### config.mk
export PLATFORM = asap7
export DESIGN_NAME = hazard_sequencer
export DESIGN_NICKNAME = d
export VERILOG_FILES = /design/src/rtl/hazard_sequencer.sv
export SDC_FILE = /design/constraint.sdc
export NUM_CORES = 1
export LEC_CHECK = 0
export BUFFER_PORTS_ARGS = -buffer_cell BUFx3_ASAP7_75t_R
export CORE_ASPECT_RATIO = 0.5
export CORE_UTILIZATION = 40
export CORNER = TC
export DETAILED_ROUTE_END_ITERATION = 8
export HOLD_SLACK_MARGIN = 6.0
export PLACE_DENSITY = 0.8
export SLEW_MARGIN = 10
export SYNTH_ARGS = -nofsm -noshare
export SYNTH_HDL_FRONTEND = slang
export SYNTH_SLANG_ARGS = --single-unit
### constraint.sdc
# times in ps, capacitances in fF
create_clock -name clk -period 370 [get_ports clk]
set_clock_uncertainty 10 [all_clocks]
set_input_delay 74 -clock clk [delete_from_list [all_inputs] [get_ports clk]]
set_output_delay 74 -clock clk [all_outputs]
set_load 5 [all_outputs]
### src/rtl/hazard_sequencer.sv
// hazard_sequencer
// ----------------
// Pipeline hazard controller for a classic five-stage core. Every cycle it
// decides whether the pipeline advances, freezes behind a slow data memory,
// squashes wrong-path instructions after a control redirect, or inserts a
// single bubble for a load-use dependency.
//
// Decision priority: memory busy > redirect > load-use. Stage enables and
// flushes are combinational from the current inputs so the decision takes
// effect in the same cycle.
//
// Optional feature macro: HAZARD_PERF_CNT_EN
//   defined   -> cnt_flush / cnt_lu / cnt_memwait are live 32-bit wrapping counters
//   undefined -> the three counter outputs are constant 0 and no counter flops exist
//
// Ports
//   clk              in   pipeline clock
//   rst_n            in   asynchronous active-low reset
//   pc_src[1:0]      in   EX redirect code (00 none, 01 branch/jal, 10 jalr, 11 illegal)
//   memread_ex       in   EX instruction is a load
//   rd_ex[4:0]       in   EX destination register
//   rs1_id[4:0]      in   ID source register 1
//   rs2_id[4:0]      in   ID source register 2
//   dmem_req         in   MEM-stage data access pending
//   dmem_ready       in   data memory completes this cycle
//   pc_we            out  PC write enable
//   ifid_we          out  IF/ID write enable
//   idex_we          out  ID/EX write enable
//   exmem_we         out  EX/MEM write enable
//   ifid_flush       out  bubble into IF/ID
//   idex_flush       out  bubble into ID/EX
//   err_illegal_src  out  sticky: pc_src=11 was seen
//   err_mem_timeout  out  sticky: memory wait reached MEM_TIMEOUT cycles
//   cnt_flush[31:0]  out  redirect cycles taken
//   cnt_lu[31:0]     out  load-use stall cycles
//   cnt_memwait[31:0] out busy (frozen) cycles
//
// Parameter
//   MEM_TIMEOUT      consecutive wait cycles after which err_mem_timeout sets

module hazard_sequencer #(
  parameter int unsigned MEM_TIMEOUT = 255
) (
  input  logic        clk,
  input  logic        rst_n,
  input  logic [1:0]  pc_src,
  input  logic        memread_ex,
  input  logic [4:0]  rd_ex,
  input  logic [4:0]  rs1_id,
  input  logic [4:0]  rs2_id,
  input  logic        dmem_req,
  input  logic        dmem_ready,
  output logic        pc_we,
  output logic        ifid_we,
  output logic        idex_we,
  output logic        exmem_we,
  output logic        ifid_flush,
  output logic        idex_flush,
  output logic        err_illegal_src,
  output logic        err_mem_timeout,
  output logic [31:0] cnt_flush,
  output logic [31:0] cnt_lu,
  output logic [31:0] cnt_memwait
);

  typedef enum logic [1:0] {
    RUN      = 2'd0,
    FLUSH    = 2'd1,
    LU_STALL = 2'd2,
    MEM_WAIT = 2'd3
  } state_e;

  state_e     state_q, state_d;
  logic [7:0] wait_cnt_q, wait_cnt_d;
  logic       err_ill_q, err_ill_d;
  logic       err_to_q, err_to_d;

  logic busy;
  logic redirect;
  logic load_use;

  // x0 is hardwired to zero, so a load targeting it never creates a dependency.
  always_comb begin
    busy     = dmem_req & ~dmem_ready;
    redirect = (pc_src != 2'b00);
    load_use = memread_ex & (rd_ex != 5'd0) & ((rd_ex == rs1_id) | (rd_ex == rs2_id));
  end

  // Outputs and next state depend only on the current triggers; FLUSH and
  // LU_STALL therefore fall back to RUN on their own unless a fresh trigger
  // is present. While reset is held the pipeline is frozen with bubbles.
  always_comb begin
    pc_we      = 1'b1;
    ifid_we    = 1'b1;
    idex_we    = 1'b1;
    exmem_we   = 1'b1;
    ifid_flush = 1'b0;
    idex_flush = 1'b0;
    state_d    = RUN;
    if (!rst_n) begin
      pc_we      = 1'b0;
      ifid_we    = 1'b0;
      idex_we    = 1'b0;
      exmem_we   = 1'b0;
      ifid_flush = 1'b1;
      idex_flush = 1'b1;
      state_d    = RUN;
    end else if (busy) begin
      pc_we      = 1'b0;
      ifid_we    = 1'b0;
      idex_we    = 1'b0;
      exmem_we   = 1'b0;
      state_d    = MEM_WAIT;
    end else if (redirect) begin
      ifid_flush = 1'b1;
      idex_flush = 1'b1;
      state_d    = FLUSH;
    end else if (load_use) begin
      pc_we      = 1'b0;
      ifid_we    = 1'b0;
      idex_flush = 1'b1;
      state_d    = LU_STALL;
    end
  end

  // The wait counter tracks the length of the current freeze. The first busy
  // cycle arrives from a non-wait state and starts the run at one; the count
  // saturates so a stuck memory cannot wrap it back below the threshold.
  always_comb begin
    wait_cnt_d = 8'd0;
    if (busy) begin
      if (state_q == MEM_WAIT) begin
        wait_cnt_d = (wait_cnt_q == 8'hFF) ? 8'hFF : wait_cnt_q + 8'd1;
      end else begin
        wait_cnt_d = 8'd1;
      end
    end
    err_ill_d = err_ill_q | (pc_src == 2'b11);
    err_to_d  = err_to_q | (busy & (32'(wait_cnt_d) >= MEM_TIMEOUT));
  end

  always_ff @(posedge clk or negedge rst_n) begin
    if (!rst_n) begin
      state_q    <= RUN;
      wait_cnt_q <= 8'd0;
      err_ill_q  <= 1'b0;
      err_to_q   <= 1'b0;
    end else begin
      state_q    <= state_d;
      wait_cnt_q <= wait_cnt_d;
      err_ill_q  <= err_ill_d;
      err_to_q   <= err_to_d;
    end
  end

  assign err_illegal_src = err_ill_q;
  assign err_mem_timeout = err_to_q;

`ifdef HAZARD_PERF_CNT_EN
  logic [31:0] cnt_flush_q, cnt_lu_q, cnt_memwait_q;

  // Each counter follows the action actually taken this cycle, so a redirect
  // or load-use hidden behind a memory freeze is not counted.
  always_ff @(posedge clk or negedge rst_n) begin
    if (!rst_n) begin
      cnt_flush_q   <= 32'd0;
      cnt_lu_q      <= 32'd0;
      cnt_memwait_q <= 32'd0;
    end else begin
      if (busy) begin
        cnt_memwait_q <= cnt_memwait_q + 32'd1;
      end
      if (!busy && redirect) begin
        cnt_flush_q <= cnt_flush_q + 32'd1;
      end
      if (!busy && !redirect && load_use) begin
        cnt_lu_q <= cnt_lu_q + 32'd1;
      end
    end
  end

  assign cnt_flush   = cnt_flush_q;
  assign cnt_lu      = cnt_lu_q;
  assign cnt_memwait = cnt_memwait_q;
`else
  assign cnt_flush   = 32'd0;
  assign cnt_lu      = 32'd0;
  assign cnt_memwait = 32'd0;
`endif

endmodule

==> flow_summary.html, run 1 <==
<table>
<tr><th>Metric</th><th>Value</th></tr>
<tr><th colspan="2">Outcome</th></tr>
<tr><td>Run status</td><td>complete, no violations</td></tr>
<tr><th colspan="2">Clocking</th></tr>
<tr><td>Post-CTS clock slew at the launch and capture registers of the worst setup and hold paths</td><td>between 20 and 25 ps</td></tr>
<tr><td>CTS H-tree lvls</td><td>1</td></tr>
<tr><td>Clock tree from TritonCTS</td><td>built</td></tr>
<tr><td>Number of buffers inserted to repair setup after CTS</td><td>0</td></tr>
<tr><td>Number of buffers created by CTS</td><td>3</td></tr>
<tr><td>Clock tree buffer depth</td><td>2</td></tr>
<tr><td>Clock sink count</td><td>12</td></tr>
<tr><td>Insertion delay to the later sink of the worst-skew pair</td><td>~40 ps</td></tr>
<tr><td>Clk Tree Root Cell</td><td>BUFx2_ASAP7_75t_R</td></tr>
<tr><td>Post-CTS sizing</td><td>0</td></tr>
<tr><td>CTS Hold Buffers Added</td><td>0</td></tr>
<tr><th colspan="2">Worst setup path</th></tr>
<tr><td>Critical path type</td><td>in -&gt; out</td></tr>
<tr><td>Reg-to-reg critical path startpoint</td><td>wait_cnt_q[0]</td></tr>
<tr><td>Type of origin of the critical path</td><td>primary input</td></tr>
<tr><td>Worst R2R End</td><td>err_mem_timeout</td></tr>
<tr><td>Critical Path Max Stage Delay</td><td>40 ps</td></tr>
<tr><td>Worst reg-to-reg setup slack</td><td>88 ps</td></tr>
<tr><td>R2r worst-path depth</td><td>4</td></tr>
<tr><td>Critical Path AT</td><td>around 250 ps</td></tr>
<tr><td>Termination of the worst setup path</td><td>ifid_we</td></tr>
<tr><td>Cell Chain, Critical Path</td><td>BUFx3 -&gt; XNOR2x2 -&gt; AND5x1 -&gt; OA211x2 -&gt; AOI211x1 -&gt; BUFx3</td></tr>
<tr><td>Kind of end point of the critical path</td><td>primary output</td></tr>
<tr><td>Slowest stage cell, crit path</td><td>AND5x1_ASAP7_75t_R</td></tr>
<tr><td>Worst EP required</td><td>~290 ps</td></tr>
<tr><td>Delay-heaviest family, CP</td><td>compound AO/OA/AOI/OAI gates</td></tr>
<tr><td>Number of logic stages on the critical path including buffering</td><td>6</td></tr>
<tr><td>Number of buffer and inverter instances along the worst setup path</td><td>2</td></tr>
<tr><td>Most frequent cell on the critical path</td><td>BUFx3_ASAP7_75t_R</td></tr>
<tr><td>Source of the critical timing path</td><td>rd_ex[1]</td></tr>
<tr><td>Biggest fanout along the worst timing path</td><td>3</td></tr>
<tr><th colspan="2">Drt</th></tr>
<tr><td>Via density per instance</td><td>between 4 and 5</td></tr>
<tr><td>Count of TritonRoute iterations in the first routing pass</td><td>2</td></tr>
<tr><td>DRC viols</td><td>0</td></tr>
<tr><td>Average wire length per cell after detail routing</td><td>around 1.5 um</td></tr>
<tr><td>WL final</td><td>~370 um</td></tr>
<tr><td>Number of vias after detailed routing</td><td>~1200</td></tr>
<tr><td>Count of antenna-violating nets left after detailed routing</td><td>0</td></tr>
<tr><td>DRC violation total after the first TritonRoute iteration</td><td>18</td></tr>
<tr><th colspan="2">STA</th></tr>
<tr><td>Final period util</td><td>89.6%</td></tr>
<tr><td>Number of endpoints failing setup at the final stage</td><td>0</td></tr>
<tr><td>Final hold violations</td><td>0</td></tr>
<tr><td>Final worst path period need</td><td>between 300 and 400 ps</td></tr>
<tr><td>Pins over their slew limit</td><td>0</td></tr>
<tr><td>Worst slew margin relative to its limit</td><td>between 70% and 80%</td></tr>
<tr><td>RSZ-0062 raised after global routing</td><td>false</td></tr>
<tr><td>Total negative slack</td><td>0 ps</td></tr>
<tr><td>Worst slack on hold paths</td><td>about 16 ps</td></tr>
<tr><td>Maximum clock frequency</td><td>3020 MHz</td></tr>
<tr><td>Pin slew with the least headroom to its limit</td><td>approximately 68 ps</td></tr>
<tr><th colspan="2">Yosys</th></tr>
<tr><td>Synth cell types</td><td>24</td></tr>
<tr><td>Sequential share of the synthesized area</td><td>24.0%</td></tr>
<tr><td>Post-synthesis sequential element count</td><td>12</td></tr>
<tr><td>Mapped Avg Cell Area</td><td>0.106 um^2</td></tr>
<tr><td>Share of flip-flops with an asynchronous set or reset</td><td>100%</td></tr>
<tr><td>Yosys warnings</td><td>1</td></tr>
<tr><td>Post-synthesis cell type with the largest combined area</td><td>BUFx2_ASAP7_75t_R</td></tr>
<tr><td>Area of the mapped netlist</td><td>roughly 19 um^2</td></tr>
<tr><td>Gate Count Post-Synth</td><td>179</td></tr>
<tr><td>Leading post-synthesis cells by cell area</td><td>BUFx2_ASAP7_75t_R (38%), DFFASRHQNx1_ASAP7_75t_R (24%), XNOR2x2_ASAP7_75t_R (9.3%)</td></tr>
<tr><td>Area share of the leading cell type in the synthesized netlist</td><td>a little under two fifths</td></tr>
<tr><td>Most instantiated flip-flop cell in the synthesis netlist</td><td>DFFASRHQNx1_ASAP7_75t_R</td></tr>
<tr><th colspan="2">GRT</th></tr>
<tr><td>Number of global-route vias before repair</td><td>about 1400</td></tr>
<tr><td>Total congestion overflow</td><td>0</td></tr>
<tr><td>All-layer global routing usage</td><td>under 10%</td></tr>
<tr><td>First-pass GRT wire length</td><td>576 um</td></tr>
<tr><td>Pin count of the biggest net entering global routing</td><td>15</td></tr>
<tr><th colspan="2">Cells and area</th></tr>
<tr><td>Post-route cell area</td><td>roughly 20 um^2</td></tr>
<tr><td>Layout Cells excl Fill</td><td>~250</td></tr>
<tr><td>Number of antenna repair diodes</td><td>0</td></tr>
<tr><td>Util after Layout</td><td>about 45%</td></tr>
<tr><td>Most common cell after layout, fill and taps aside</td><td>TIELOx1_ASAP7_75t_R</td></tr>
<tr><td>Number of nets in the layout</td><td>between 200 and 250</td></tr>
<tr><td>Most frequent cells in the layout</td><td>TIELOx1_ASAP7_75t_R (96), BUFx3_ASAP7_75t_R (29), DFFASRHQNx1_ASAP7_75t_R (12), TIEHIx1_ASAP7_75t_R (12)</td></tr>
<tr><td>Fraction of final layout cells sized beyond drive strength 1</td><td>27.1%</td></tr>
<tr><td>Layout overhead on the synthesized area</td><td>5.76%</td></tr>
<tr><th colspan="2">Power</th></tr>
<tr><td>Worst supply voltage drop on vdd</td><td>~1300 uV</td></tr>
<tr><td>Ratio of total power to cell area</td><td>approximately 5000 nW/um^2</td></tr>
<tr><td>Leak Pwr</td><td>11.6 nW</td></tr>
<tr><th colspan="2">Floorplan</th></tr>
<tr><td># rows</td><td>17</td></tr>
<tr><td>Die Footprint</td><td>~81 um^2</td></tr>
<tr><td>Starting utilization of the core area</td><td>a little over two fifths</td></tr>
<tr><td>Core Footprint</td><td>about 44 um^2</td></tr>
<tr><td>I/O pin cnt</td><td>126</td></tr>
<tr><td>Height of the die</td><td>between 6 and 7 um</td></tr>
<tr><td>Horiz. Die Dim</td><td>~12 um</td></tr>
<tr><th colspan="2">Flow run</th></tr>
<tr><td>Number of maximum-capacitance constraint violations</td><td>0</td></tr>
<tr><th colspan="2">Placement</th></tr>
<tr><td>PortBufs</td><td>29</td></tr>
<tr><td>Placed Area</td><td>19.9 um^2</td></tr>
<tr><td>Final estimated routing congestion in global placement</td><td>roughly 0.52</td></tr>
<tr><td>Count of placed standard cells including taps</td><td>approximately 250</td></tr>
<tr><td>Post-detail-place hpwl</td><td>340 um</td></tr>
<tr><th colspan="2">Hold path</th></tr>
<tr><td>Type of the worst min-delay path</td><td>in -&gt; async</td></tr>
</table>
## worst min path at each step
| stage | endpoint | cells after the start |
|---|---|---|
| finish | err_mem_timeout | 1 |
| global route | err_mem_timeout | 1 |
| global placement | err_mem_timeout | 1 |
| CTS | err_mem_timeout | 1 |
| detailed placement | err_mem_timeout | 1 |
| floorplan | err_illegal_src | 0 |
## sequential cells by signal (all words and copies together) (netlist names)
register	flops
wait_cnt_q	8
state_q	2
err_illegal_src	1
err_mem_timeout	1
## per-layer routing
metal  part of all wire, %  routed length, um  up-vias  global-route usage [%]
M3                      47                174      145                    11.1
M2                      23                 84      570                    7.13
M1                       -                  -      447                       -
M5                      12                 43        0                    3.63
M4                      18                 67       75                    5.39
M6                       0                  0        0                       0
M7                       0                  0        -                       0
## worst register-to-register path: cells and delay by family (launching register included)
| family | cells | stage delay, ps |
|---|---|---|
| DFF | 1 | 84 |
| and+or+nand+nor | 3 | 133 |
| AOI/OAI and AO/OA | 1 | 40 |
## cells in the mapped netlist, types with 2 or more instances
master and count:
NOR2x1_ASAP7_75t_R 7, AOI21x1_ASAP7_75t_R 3, BUFx2_ASAP7_75t_R 98, OR5x1_ASAP7_75t_R 2, XNOR2x2_ASAP7_75t_R 11, AND5x1_ASAP7_75t_R 2
AND3x1_ASAP7_75t_R 2, OA22x2_ASAP7_75t_R 3, OR3x1_ASAP7_75t_R 3, XOR2x2_ASAP7_75t_R 2, DFFASRHQNx1_ASAP7_75t_R 12, AO21x1_ASAP7_75t_R 3
OA21x2_ASAP7_75t_R 7, OR4x1_ASAP7_75t_R 2, OR4x2_ASAP7_75t_R 3, INVx1_ASAP7_75t_R 11
## kinds of logic after synthesis
family                    Yosys count  synth area share (%)
other                               2                 0.461
and+or+nand+nor                    23                  12.2
buffers and inverters             110                  40.9
DFF                                12                  24.0
AOI/OAI and AO/OA                  19                  11.4
xor gates and xnor gates           13                  11.0
## per-stage QoR
| step | worst slack (ps) | total power [mW] |
|---|---|---|
| after floorplan | 23.4 | 0.0867 |
| after global placement | 40.2 | 0.0782 |
| after detailed placement | 37.7 | 0.0785 |
| after CTS | 37.7 | 0.0984 |
| after global routing | 33.6 | 0.102 |
| final | 38.4 | 0.0988 |
## power by group
group | switching [mW] | internal, mW
clock | 0.0117 | 0.00838
sequential | 0.000621 | 0.0245
combinational | 0.0423 | 0.0114
## final cells by class
cell class,count,area [um^2]
Fill cell,256,24.3
Multi-Input combinational cell,55,6.58
Tie cell,108,4.72
Sequential cell,12,4.55
Timing Repair Buffer,29,2.54
Tap cell,34,0.991
Inverter,11,0.481
Clock buffer,3,0.219
Note: power is estimated with default switching activity, not from simulation.
==> run 2: changes to the inputs <==
--- a/config.mk
+++ b/config.mk
@@ -10,6 +10,7 @@
 export CORE_UTILIZATION = 40
 export CORNER = TC
 export DETAILED_ROUTE_END_ITERATION = 8
+export GPL_TIMING_DRIVEN = 0
 export HOLD_SLACK_MARGIN = 6.0
 export PLACE_DENSITY = 0.8
 export SLEW_MARGIN = 10
==> flow_summary.html, run 2 (synthesis gave the netlist of run 1 again) <==
<table>
<tr><th>Metric</th><th>Value</th></tr>
<tr><th colspan="2">Flow run</th></tr>
<tr><td>Number of maximum-capacitance constraint violations</td><td>0 (unchanged)</td></tr>
<tr><th colspan="2">STA</th></tr>
<tr><td>Final period util</td><td>94.1% (was 89.6%)</td></tr>
<tr><td>Worst slew margin relative to its limit</td><td>81.0% (was 78.8%)</td></tr>
<tr><td>Number of endpoints failing setup at the final stage</td><td>0 (unchanged)</td></tr>
<tr><td>Worst slack on hold paths</td><td>15.7 ps (was 16.4 ps)</td></tr>
<tr><td>RSZ-0062 raised after global routing</td><td>false (unchanged)</td></tr>
<tr><td>Total negative slack</td><td>0 ps (unchanged)</td></tr>
<tr><td>Maximum clock frequency</td><td>2870 MHz (was 3020 MHz)</td></tr>
<tr><td>Pins over their slew limit</td><td>0 (unchanged)</td></tr>
<tr><td>Pin slew with the least headroom to its limit</td><td>60.9 ps (was 67.9 ps)</td></tr>
<tr><td>Final worst path period need</td><td>348 ps (was 332 ps)</td></tr>
<tr><td>Final hold violations</td><td>0 (unchanged)</td></tr>
<tr><th colspan="2">Power</th></tr>
<tr><td>Sw Share</td><td>47.1% (was 55.2%)</td></tr>
<tr><td>Part of the total power dissipated in combinational logic</td><td>56.4% (was 54.3%)</td></tr>
<tr><td>Ratio of total power to cell area</td><td>4640 nW/um^2 (was 4920 nW/um^2)</td></tr>
<tr><td>Worst supply voltage drop on vdd</td><td>2490 uV (was 1320 uV)</td></tr>
<tr><td>P_int</td><td>67.6 uW (was 44.3 uW)</td></tr>
<tr><td>Clock network fraction of total power</td><td>24.0% (was 20.3%)</td></tr>
<tr><td>Net Sw Power</td><td>60.3 uW (was 54.6 uW)</td></tr>
<tr><td>Sequential cell fraction of total power</td><td>19.6% (was 25.4%)</td></tr>
<tr><td>Leak Pwr</td><td>25.3 nW (was 11.6 nW)</td></tr>
<tr><th colspan="2">Worst setup path</th></tr>
<tr><td>Number of buffer and inverter instances along the worst setup path</td><td>3 (was 2)</td></tr>
<tr><td>Type of origin of the critical path</td><td>primary input (unchanged)</td></tr>
<tr><td>Worst EP required</td><td>286 ps (about the same)</td></tr>
<tr><td>Biggest fanout along the worst timing path</td><td>3 (unchanged)</td></tr>
<tr><td>Worst R2R End</td><td>err_mem_timeout (unchanged)</td></tr>
<tr><td>Critical path type</td><td>in -&gt; out (unchanged)</td></tr>
<tr><td>Critical Path Max Stage Delay</td><td>40 ps (about the same)</td></tr>
<tr><td>Cell Chain, Critical Path</td><td>BUFx3 -&gt; XNOR2x2 -&gt; AND5x1 -&gt; OA211x2 -&gt; AOI211x1 -&gt; BUFx2 -&gt; BUFx3 (was BUFx3 -&gt; XNOR2x2 -&gt; AND5x1 -&gt; OA211x2 -&gt; AOI211x1 -&gt; BUFx3)</td></tr>
<tr><td>Worst reg-to-reg setup slack</td><td>97 ps (was 88 ps)</td></tr>
<tr><td>Kind of end point of the critical path</td><td>primary output (unchanged)</td></tr>
<tr><td>Reg-to-reg critical path startpoint</td><td>wait_cnt_q[0] (unchanged)</td></tr>
<tr><td>Delay-heaviest family, CP</td><td>buffers and inverters (was compound AO/OA/AOI/OAI gates)</td></tr>
<tr><td>Slowest stage cell, crit path</td><td>AND5x1_ASAP7_75t_R (unchanged)</td></tr>
<tr><td>Critical Path AT</td><td>264 ps (was 248 ps)</td></tr>
<tr><td>Most frequent cell on the critical path</td><td>BUFx3_ASAP7_75t_R (unchanged)</td></tr>
<tr><td>R2r worst-path depth</td><td>5 (was 4)</td></tr>
<tr><th colspan="2">Drt</th></tr>
<tr><td>Via density per instance</td><td>4.41 (was 4.91)</td></tr>
<tr><td>WL final</td><td>431 um (was 369 um)</td></tr>
<tr><td>Count of TritonRoute iterations in the first routing pass</td><td>3 (was 2)</td></tr>
<tr><td>DRC violation total after the first TritonRoute iteration</td><td>18 (unchanged)</td></tr>
<tr><td>DRC viols</td><td>0 (unchanged)</td></tr>
<tr><td>Number of vias after detailed routing</td><td>1554 (was 1237)</td></tr>
<tr><td>Average wire length per cell after detail routing</td><td>1.22 um (was 1.46 um)</td></tr>
<tr><td>Count of antenna-violating nets left after detailed routing</td><td>0 (unchanged)</td></tr>
<tr><th colspan="2">Clocking</th></tr>
<tr><td>Clock sink count</td><td>12 (unchanged)</td></tr>
<tr><td>Clock tree from TritonCTS</td><td>built (unchanged)</td></tr>
<tr><td>Post-CTS sizing</td><td>0 (unchanged)</td></tr>
<tr><td>Number of buffers inserted to repair setup after CTS</td><td>0 (unchanged)</td></tr>
<tr><td>Insertion delay to the later sink of the worst-skew pair</td><td>42 ps (was 40 ps)</td></tr>
<tr><td>CTS H-tree lvls</td><td>1 (unchanged)</td></tr>
<tr><td>Clk Tree Root Cell</td><td>BUFx2_ASAP7_75t_R (unchanged)</td></tr>
<tr><td>CTS Hold Buffers Added</td><td>0 (unchanged)</td></tr>
<tr><td>Post-CTS clock slew at the launch and capture registers of the worst setup and hold paths</td><td>23 ps (was 21 ps)</td></tr>
<tr><td>Number of buffers created by CTS</td><td>3 (unchanged)</td></tr>
<tr><td>Clock tree buffer depth</td><td>2 (unchanged)</td></tr>
<tr><th colspan="2">Floorplan</th></tr>
<tr><td># rows</td><td>17 (unchanged)</td></tr>
<tr><td>Horiz. Die Dim</td><td>11.7 um (unchanged)</td></tr>
<tr><td>I/O pin cnt</td><td>126 (unchanged)</td></tr>
<tr><td>Die Footprint</td><td>80.7 um^2 (unchanged)</td></tr>
<tr><td>Core Footprint</td><td>44.4 um^2 (unchanged)</td></tr>
<tr><td>Starting utilization of the core area</td><td>42.8% (unchanged)</td></tr>
<tr><td>Height of the die</td><td>6.87 um (unchanged)</td></tr>
<tr><th colspan="2">Placement</th></tr>
<tr><td>Post-detail-place hpwl</td><td>405 um (was 340 um)</td></tr>
<tr><td>PortBufs</td><td>29 (unchanged)</td></tr>
<tr><td>Final estimated routing congestion in global placement</td><td>0.555 (was 0.520)</td></tr>
<tr><th colspan="2">Cells and area</th></tr>
<tr><td>Number of antenna repair diodes</td><td>0 (unchanged)</td></tr>
<tr><td>Most common cell after layout, fill and taps aside</td><td>BUFx2_ASAP7_75t_R (was TIELOx1_ASAP7_75t_R)</td></tr>
<tr><td>Number of flip-flops in the largest register</td><td>8 (unchanged)</td></tr>
<tr><td>Fraction of final layout cells sized beyond drive strength 1</td><td>50.0% (was 27.1%)</td></tr>
<tr><td>Most frequent cells in the layout</td><td>BUFx2_ASAP7_75t_R (101), TIELOx1_ASAP7_75t_R (96), BUFx3_ASAP7_75t_R (29) (was TIELOx1_ASAP7_75t_R (96), BUFx3_ASAP7_75t_R (29), DFFASRHQNx1_ASAP7_75t_R (12), TIEHIx1_ASAP7_75t_R (12))</td></tr>
<tr><td>Layout overhead on the synthesized area</td><td>45.1% (was 5.76%)</td></tr>
<tr><td>Top flop regs</td><td>wait_cnt_q: 8 flops, state_q: 2 flops (unchanged)</td></tr>
<tr><td>Register ranked first by flip-flop count</td><td>wait_cnt_q (unchanged)</td></tr>
<tr><td>Number of nets in the layout</td><td>341 (was 242)</td></tr>
<tr><th colspan="2">GRT</th></tr>
<tr><td>Pin count of the biggest net entering global routing</td><td>15 (unchanged)</td></tr>
<tr><td>Total congestion overflow</td><td>0 (unchanged)</td></tr>
<tr><td>Number of global-route vias before repair</td><td>1594 (was 1382)</td></tr>
<tr><td>All-layer global routing usage</td><td>6.57% (was 5.49%)</td></tr>
<tr><td>First-pass GRT wire length</td><td>685 um (was 576 um)</td></tr>
<tr><th colspan="2">Hold path</th></tr>
<tr><td>Type of the worst min-delay path</td><td>in -&gt; async (unchanged)</td></tr>
<tr><th colspan="2">Outcome</th></tr>
<tr><td>Run status</td><td>complete, no violations (unchanged)</td></tr>
</table>
[run 2: final cells by class]
type                       instances  area (um^2)
multi-input combinational         55         6.58
tap                               34        0.991
timing repair buffer              29         2.54
clock buffer                       4        0.394
tie                              108         4.72
inverter                          11        0.481
fill                             246         16.8
buffer                            99         7.29
sequential                        12         4.55
[run 2: layer usage]
| layer | up-vias | wire length (um) | track usage (%) |
|---|---|---|---|
| M1 | 646 | - | - |
| M2 | 688 | 106 | 9.19 |
| M3 | 145 | 217 | 14.0 |
| M7 | - | 0 | 0 |
| M4 | 75 | 68 | 5.69 |
| M6 | 0 | 0 | 0 |
| M5 | 0 | 39 | 3.43 |
[run 2: worst max path at each step]
| stage | endpoint | cells past startpoint | slack, ps | start |
|---|---|---|---|---|
| floorplan | pc_we | 5 | 23 | rd_ex[1] |
| global placement | pc_we | 7 | 21 | rd_ex[1] |
| detailed placement | pc_we | 7 | 20 | rd_ex[1] |
| CTS | pc_we | 7 | 20 | rd_ex[1] |
| global route | pc_we | 7 | 16 | rd_ex[1] |
| finish | pc_we | 7 | 22 | rd_ex[1] |
[run 2: power groups by stage]
stage          Clock, mW  Combinational (mW)  Sequential, mW
6_report          0.0307              0.0722          0.0250
5_1_grt           0.0322              0.0747          0.0251
4_1_cts           0.0312              0.0706          0.0250
3_5_place_dp           0              0.0706          0.0258
3_3_place_gp           0              0.0703          0.0258
2_1_floorplan          0              0.0609          0.0257
[run 2: worst register-to-register path, stage by stage (launching register included)]
cell and delay (ps):
DFFASRHQNx1_ASAP7_75t_R 84, OR4x1_ASAP7_75t_R 49, BUFx6f_ASAP7_75t_R 24, OA22x2_ASAP7_75t_R 27, OR5x1_ASAP7_75t_R 49, NAND2x1_ASAP7_75t_R 12
[run 2: per-stage QoR]
| stage | setup slack, ps | std cells | instance area (um^2) | power (mW) | utilization [%] |
|---|---|---|---|---|---|
| after floorplan | 23.4 | 285 | 23.6 | 0.0867 | - |
| after global placement | 20.9 | 348 | 27.1 | 0.0961 | 61.2 |
| after detailed placement | 19.9 | 348 | 27.1 | 0.0964 | 61.2 |
| after CTS | 19.8 | 352 | 27.5 | 0.127 | 62.1 |
| after global routing | 15.7 | 352 | 27.5 | 0.132 | 62.1 |
| final | 21.7 | 352 | 27.5 | 0.128 | 62.1 |
==> run 3: changes to the inputs <==
--- a/config.mk
+++ b/config.mk
@@ -5,8 +5,8 @@
 export SDC_FILE = /design/constraint.sdc
 export NUM_CORES = 1
 export LEC_CHECK = 0
-export BUFFER_PORTS_ARGS = -buffer_cell BUFx3_ASAP7_75t_R
-export CORE_ASPECT_RATIO = 0.5
+export BUFFER_PORTS_ARGS = -buffer_cell BUFx2_ASAP7_75t_R
+export CORE_ASPECT_RATIO = 1.75
 export CORE_UTILIZATION = 40
 export CORNER = TC
 export DETAILED_ROUTE_END_ITERATION = 8
==> flow_summary.html, run 3 (synthesis gave the netlist of run 1 again) <==
<table>
<tr><th>Metric</th><th>Value</th></tr>
<tr><th colspan="2">Outcome</th></tr>
<tr><td>Run status</td><td>complete, no violations (unchanged)</td></tr>
<tr><th colspan="2">Worst setup path</th></tr>
<tr><td>Cell Chain, Critical Path</td><td>BUFx2 -&gt; XNOR2x2 -&gt; AND5x1 -&gt; OA211x2 -&gt; AOI211x1 -&gt; BUFx2 -&gt; BUFx2 (was BUFx3 -&gt; XNOR2x2 -&gt; AND5x1 -&gt; OA211x2 -&gt; AOI211x1 -&gt; BUFx2 -&gt; BUFx3)</td></tr>
<tr><td>Type of origin of the critical path</td><td>primary input (unchanged)</td></tr>
<tr><td>Kind of end point of the critical path</td><td>primary output (unchanged)</td></tr>
<tr><td>Critical Path AT</td><td>271 ps (was 264 ps)</td></tr>
<tr><td>Critical Path Max Stage Delay</td><td>40 ps (about the same)</td></tr>
<tr><td>Slowest stage cell, crit path</td><td>AND5x1_ASAP7_75t_R (unchanged)</td></tr>
<tr><td>Reg-to-reg critical path startpoint</td><td>wait_cnt_q[0] (unchanged)</td></tr>
<tr><td>Number of buffer and inverter instances along the worst setup path</td><td>3 (unchanged)</td></tr>
<tr><td>Delay-heaviest family, CP</td><td>buffers and inverters (unchanged)</td></tr>
<tr><td>Biggest fanout along the worst timing path</td><td>3 (unchanged)</td></tr>
<tr><td>Most frequent cell on the critical path</td><td>BUFx2_ASAP7_75t_R (was BUFx3_ASAP7_75t_R)</td></tr>
<tr><td>Critical path type</td><td>in -&gt; out (unchanged)</td></tr>
<tr><td>Worst EP required</td><td>286 ps (about the same)</td></tr>
<tr><td>Source of the critical timing path</td><td>rd_ex[1] (unchanged)</td></tr>
<tr><th colspan="2">Clocking</th></tr>
<tr><td>Clk Tree Root Cell</td><td>BUFx2_ASAP7_75t_R (unchanged)</td></tr>
<tr><td>Insertion delay to the later sink of the worst-skew pair</td><td>39 ps (was 42 ps)</td></tr>
<tr><td>Number of buffers created by CTS</td><td>3 (unchanged)</td></tr>
<tr><td>Post-CTS clock slew at the launch and capture registers of the worst setup and hold paths</td><td>20 ps (was 23 ps)</td></tr>
<tr><td>Clock tree buffer depth</td><td>2 (unchanged)</td></tr>
<tr><td>Clock sink count</td><td>12 (unchanged)</td></tr>
<tr><td>Number of buffers inserted to repair setup after CTS</td><td>0 (unchanged)</td></tr>
<tr><td>CTS Hold Buffers Added</td><td>0 (unchanged)</td></tr>
<tr><td>CTS H-tree lvls</td><td>1 (unchanged)</td></tr>
<tr><td>Clock tree from TritonCTS</td><td>built (unchanged)</td></tr>
<tr><td>Post-CTS sizing</td><td>0 (unchanged)</td></tr>
<tr><th colspan="2">Power</th></tr>
<tr><td>Part of the total power dissipated in combinational logic</td><td>61.2% (was 56.4%)</td></tr>
<tr><td>Net Sw Power</td><td>57.8 uW (was 60.3 uW)</td></tr>
<tr><td>Leak Pwr</td><td>23.9 nW (was 25.3 nW)</td></tr>
<tr><td>Ratio of total power to cell area</td><td>4110 nW/um^2 (was 4640 nW/um^2)</td></tr>
<tr><td>P_int</td><td>56.9 uW (was 67.6 uW)</td></tr>
<tr><td>Sequential cell fraction of total power</td><td>21.9% (was 19.6%)</td></tr>
<tr><td>Clock network fraction of total power</td><td>16.9% (was 24.0%)</td></tr>
<tr><td>Sw Share</td><td>50.4% (was 47.1%)</td></tr>
<tr><td>Final Power</td><td>115 uW (was 128 uW)</td></tr>
<tr><td>Worst supply voltage drop on vdd</td><td>1560 uV (was 2490 uV)</td></tr>
<tr><th colspan="2">Drt</th></tr>
<tr><td>Average wire length per cell after detail routing</td><td>1.09 um (was 1.22 um)</td></tr>
<tr><td>Amount of wire on M3 after detailed routing</td><td>194 um (was 217 um)</td></tr>
<tr><td>DRT M2 WL</td><td>96 um (was 106 um)</td></tr>
<tr><td>Count of antenna-violating nets left after detailed routing</td><td>0 (unchanged)</td></tr>
<tr><td>WL final</td><td>416 um (was 431 um)</td></tr>
<tr><td>DRC violation total after the first TritonRoute iteration</td><td>18 (unchanged)</td></tr>
<tr><td>DRC viols</td><td>0 (unchanged)</td></tr>
<tr><td>Via density per instance</td><td>3.95 (was 4.41)</td></tr>
<tr><td>Amount of wire on M4 after detailed routing</td><td>80 um (was 68 um)</td></tr>
<tr><td>Count of TritonRoute iterations in the first routing pass</td><td>2 (was 3)</td></tr>
<tr><td>Number of vias after detailed routing</td><td>1514 (was 1554)</td></tr>
<tr><th colspan="2">STA</th></tr>
<tr><td>Final worst-path setup slack</td><td>15.0 ps (was 21.7 ps)</td></tr>
<tr><td>RSZ-0062 raised after global routing</td><td>false (unchanged)</td></tr>
<tr><td>Maximum clock frequency</td><td>2820 MHz (was 2870 MHz)</td></tr>
<tr><td>Pins over their slew limit</td><td>0 (unchanged)</td></tr>
<tr><td>Final period util</td><td>96.0% (was 94.1%)</td></tr>
<tr><td>Pin slew with the least headroom to its limit</td><td>61.4 ps (was 60.9 ps)</td></tr>
<tr><td>Final worst path period need</td><td>355 ps (was 348 ps)</td></tr>
<tr><td>Worst slew margin relative to its limit</td><td>80.8% (was 81.0%)</td></tr>
<tr><td>Total negative slack</td><td>0 ps (unchanged)</td></tr>
<tr><td>Final hold violations</td><td>0 (unchanged)</td></tr>
<tr><td>Number of endpoints failing setup at the final stage</td><td>0 (unchanged)</td></tr>
<tr><td>Worst slack on hold paths</td><td>23.6 ps (was 15.7 ps)</td></tr>
<tr><th colspan="2">GRT</th></tr>
<tr><td>Total congestion overflow</td><td>0 (unchanged)</td></tr>
<tr><td>All-layer global routing usage</td><td>6.35% (was 6.57%)</td></tr>
<tr><td>Number of global-route vias before repair</td><td>1562 (was 1594)</td></tr>
<tr><td>Pin count of the biggest net entering global routing</td><td>15 (unchanged)</td></tr>
<tr><td>First-pass GRT wire length</td><td>652 um (was 685 um)</td></tr>
<tr><th colspan="2">Floorplan</th></tr>
<tr><td>Die Footprint</td><td>80.1 um^2 (was 80.7 um^2)</td></tr>
<tr><td>Core Footprint</td><td>45.7 um^2 (was 44.4 um^2)</td></tr>
<tr><td># rows</td><td>33 (was 17)</td></tr>
<tr><td>Height of the die</td><td>11.1 um (was 6.87 um)</td></tr>
<tr><td>Horiz. Die Dim</td><td>7.21 um (was 11.7 um)</td></tr>
<tr><td>Starting utilization of the core area</td><td>41.5% (was 42.8%)</td></tr>
<tr><td>I/O pin cnt</td><td>126 (unchanged)</td></tr>
<tr><th colspan="2">Placement</th></tr>
<tr><td>Worst slack, placed</td><td>14.0 ps (was 19.9 ps)</td></tr>
<tr><td>Final estimated routing congestion in global placement</td><td>0.543 (was 0.555)</td></tr>
<tr><td>Post-detail-place hpwl</td><td>398 um (was 405 um)</td></tr>
<tr><td>PortBufs</td><td>29 (unchanged)</td></tr>
<tr><td>Placed Area</td><td>27.7 um^2 (was 27.1 um^2)</td></tr>
<tr><th colspan="2">Cells and area</th></tr>
<tr><td>Number of antenna repair diodes</td><td>0 (unchanged)</td></tr>
<tr><td>Most common cell after layout, fill and taps aside</td><td>BUFx2_ASAP7_75t_R (unchanged)</td></tr>
<tr><td>Area used by sequential logic in the layout</td><td>4.55 um^2 (unchanged)</td></tr>
<tr><td>Top flop regs</td><td>wait_cnt_q: 8 flops, state_q: 2 flops (unchanged)</td></tr>
<tr><td>Register ranked first by flip-flop count</td><td>wait_cnt_q (unchanged)</td></tr>
<tr><td>Fillers</td><td>248 (was 246)</td></tr>
<tr><td>Post-route cell area</td><td>27.9 um^2 (was 27.5 um^2)</td></tr>
<tr><td>Layout overhead on the synthesized area</td><td>46.9% (was 45.1%)</td></tr>
<tr><td>Most frequent cells in the layout</td><td>BUFx2_ASAP7_75t_R (130), TIELOx1_ASAP7_75t_R (96), DFFASRHQNx1_ASAP7_75t_R (12), TIEHIx1_ASAP7_75t_R (12) (was BUFx2_ASAP7_75t_R (101), TIELOx1_ASAP7_75t_R (96), BUFx3_ASAP7_75t_R (29))</td></tr>
<tr><td>Fraction of final layout cells sized beyond drive strength 1</td><td>49.8% (was 50.0%)</td></tr>
<tr><td>Multi-input logic area</td><td>6.58 um^2 (unchanged)</td></tr>
<tr><td>Number of nets in the layout</td><td>341 (unchanged)</td></tr>
<tr><td>Number of flip-flops in the largest register</td><td>8 (unchanged)</td></tr>
<tr><th colspan="2">Flow run</th></tr>
<tr><td>Number of maximum-capacitance constraint violations</td><td>0 (unchanged)</td></tr>
<tr><th colspan="2">Hold path</th></tr>
<tr><td>Type of the worst min-delay path</td><td>in -&gt; async (unchanged)</td></tr>
</table>
## run 3: cell count changes in the layout (fill, tap and decap cells not counted)
cell | previous run | this run
BUFx3_ASAP7_75t_R | 29 | 0
BUFx8_ASAP7_75t_R | 1 | 0
BUFx2_ASAP7_75t_R | 101 | 130
## run 3: metrics by stage
stage	std cells	util [%]
2_1_floorplan	285	-
3_3_place_gp	380	60.5
3_5_place_dp	380	60.5
4_1_cts	383	61.0
5_1_grt	383	61.0
6_report	383	61.0
## run 3: final timing paths
path                                        end  slack [ps]  depth (start not counted)
worst min-delay path            err_mem_timeout          24                          1
max in group asynchronous         wait_cnt_q[6]         306                          1
worst min register to register  err_mem_timeout          45                          1
worst max register to register  err_mem_timeout          98                          5
min in group clk                err_illegal_src          44                          2
worst max-delay path                      pc_we          15                          7
## run 3: per-layer routing
| layer | global-route usage (%) | part of all wire [%] | vias to the layer above |
|---|---|---|---|
| M2 | 8.21 | 23 | 640 |
| M5 | 3.80 | 11 | 0 |
| M1 | - | - | 645 |
| M7 | 0 | 0 | - |
| M4 | 6.74 | 19 | 70 |
| M6 | 0 | 0 | 0 |
| M3 | 12.7 | 47 | 159 |
## run 3: final cells by class
class / count / share of cell area (%)
plain buffers: 99 / 26.2
clock buffers: 3 / 0.785
inverters: 11 / 1.73
multi-input cells: 55 / 23.6
flip-flops and latches: 12 / 16.3
well taps: 66 / 6.90
tie cells: 108 / 16.9
repair buffers: 29 / 7.58
## run 3: power groups by stage
| stage | Clock [mW] | Combinational, mW | Sequential, mW |
|---|---|---|---|
| final | 0.0194 | 0.0702 | 0.0251 |
| after global routing | 0.0215 | 0.0730 | 0.0251 |
| after CTS | 0.0201 | 0.0686 | 0.0251 |
| after detailed placement | 0 | 0.0686 | 0.0258 |
| after global placement | 0 | 0.0684 | 0.0258 |
| after floorplan | 0 | 0.0609 | 0.0257 |
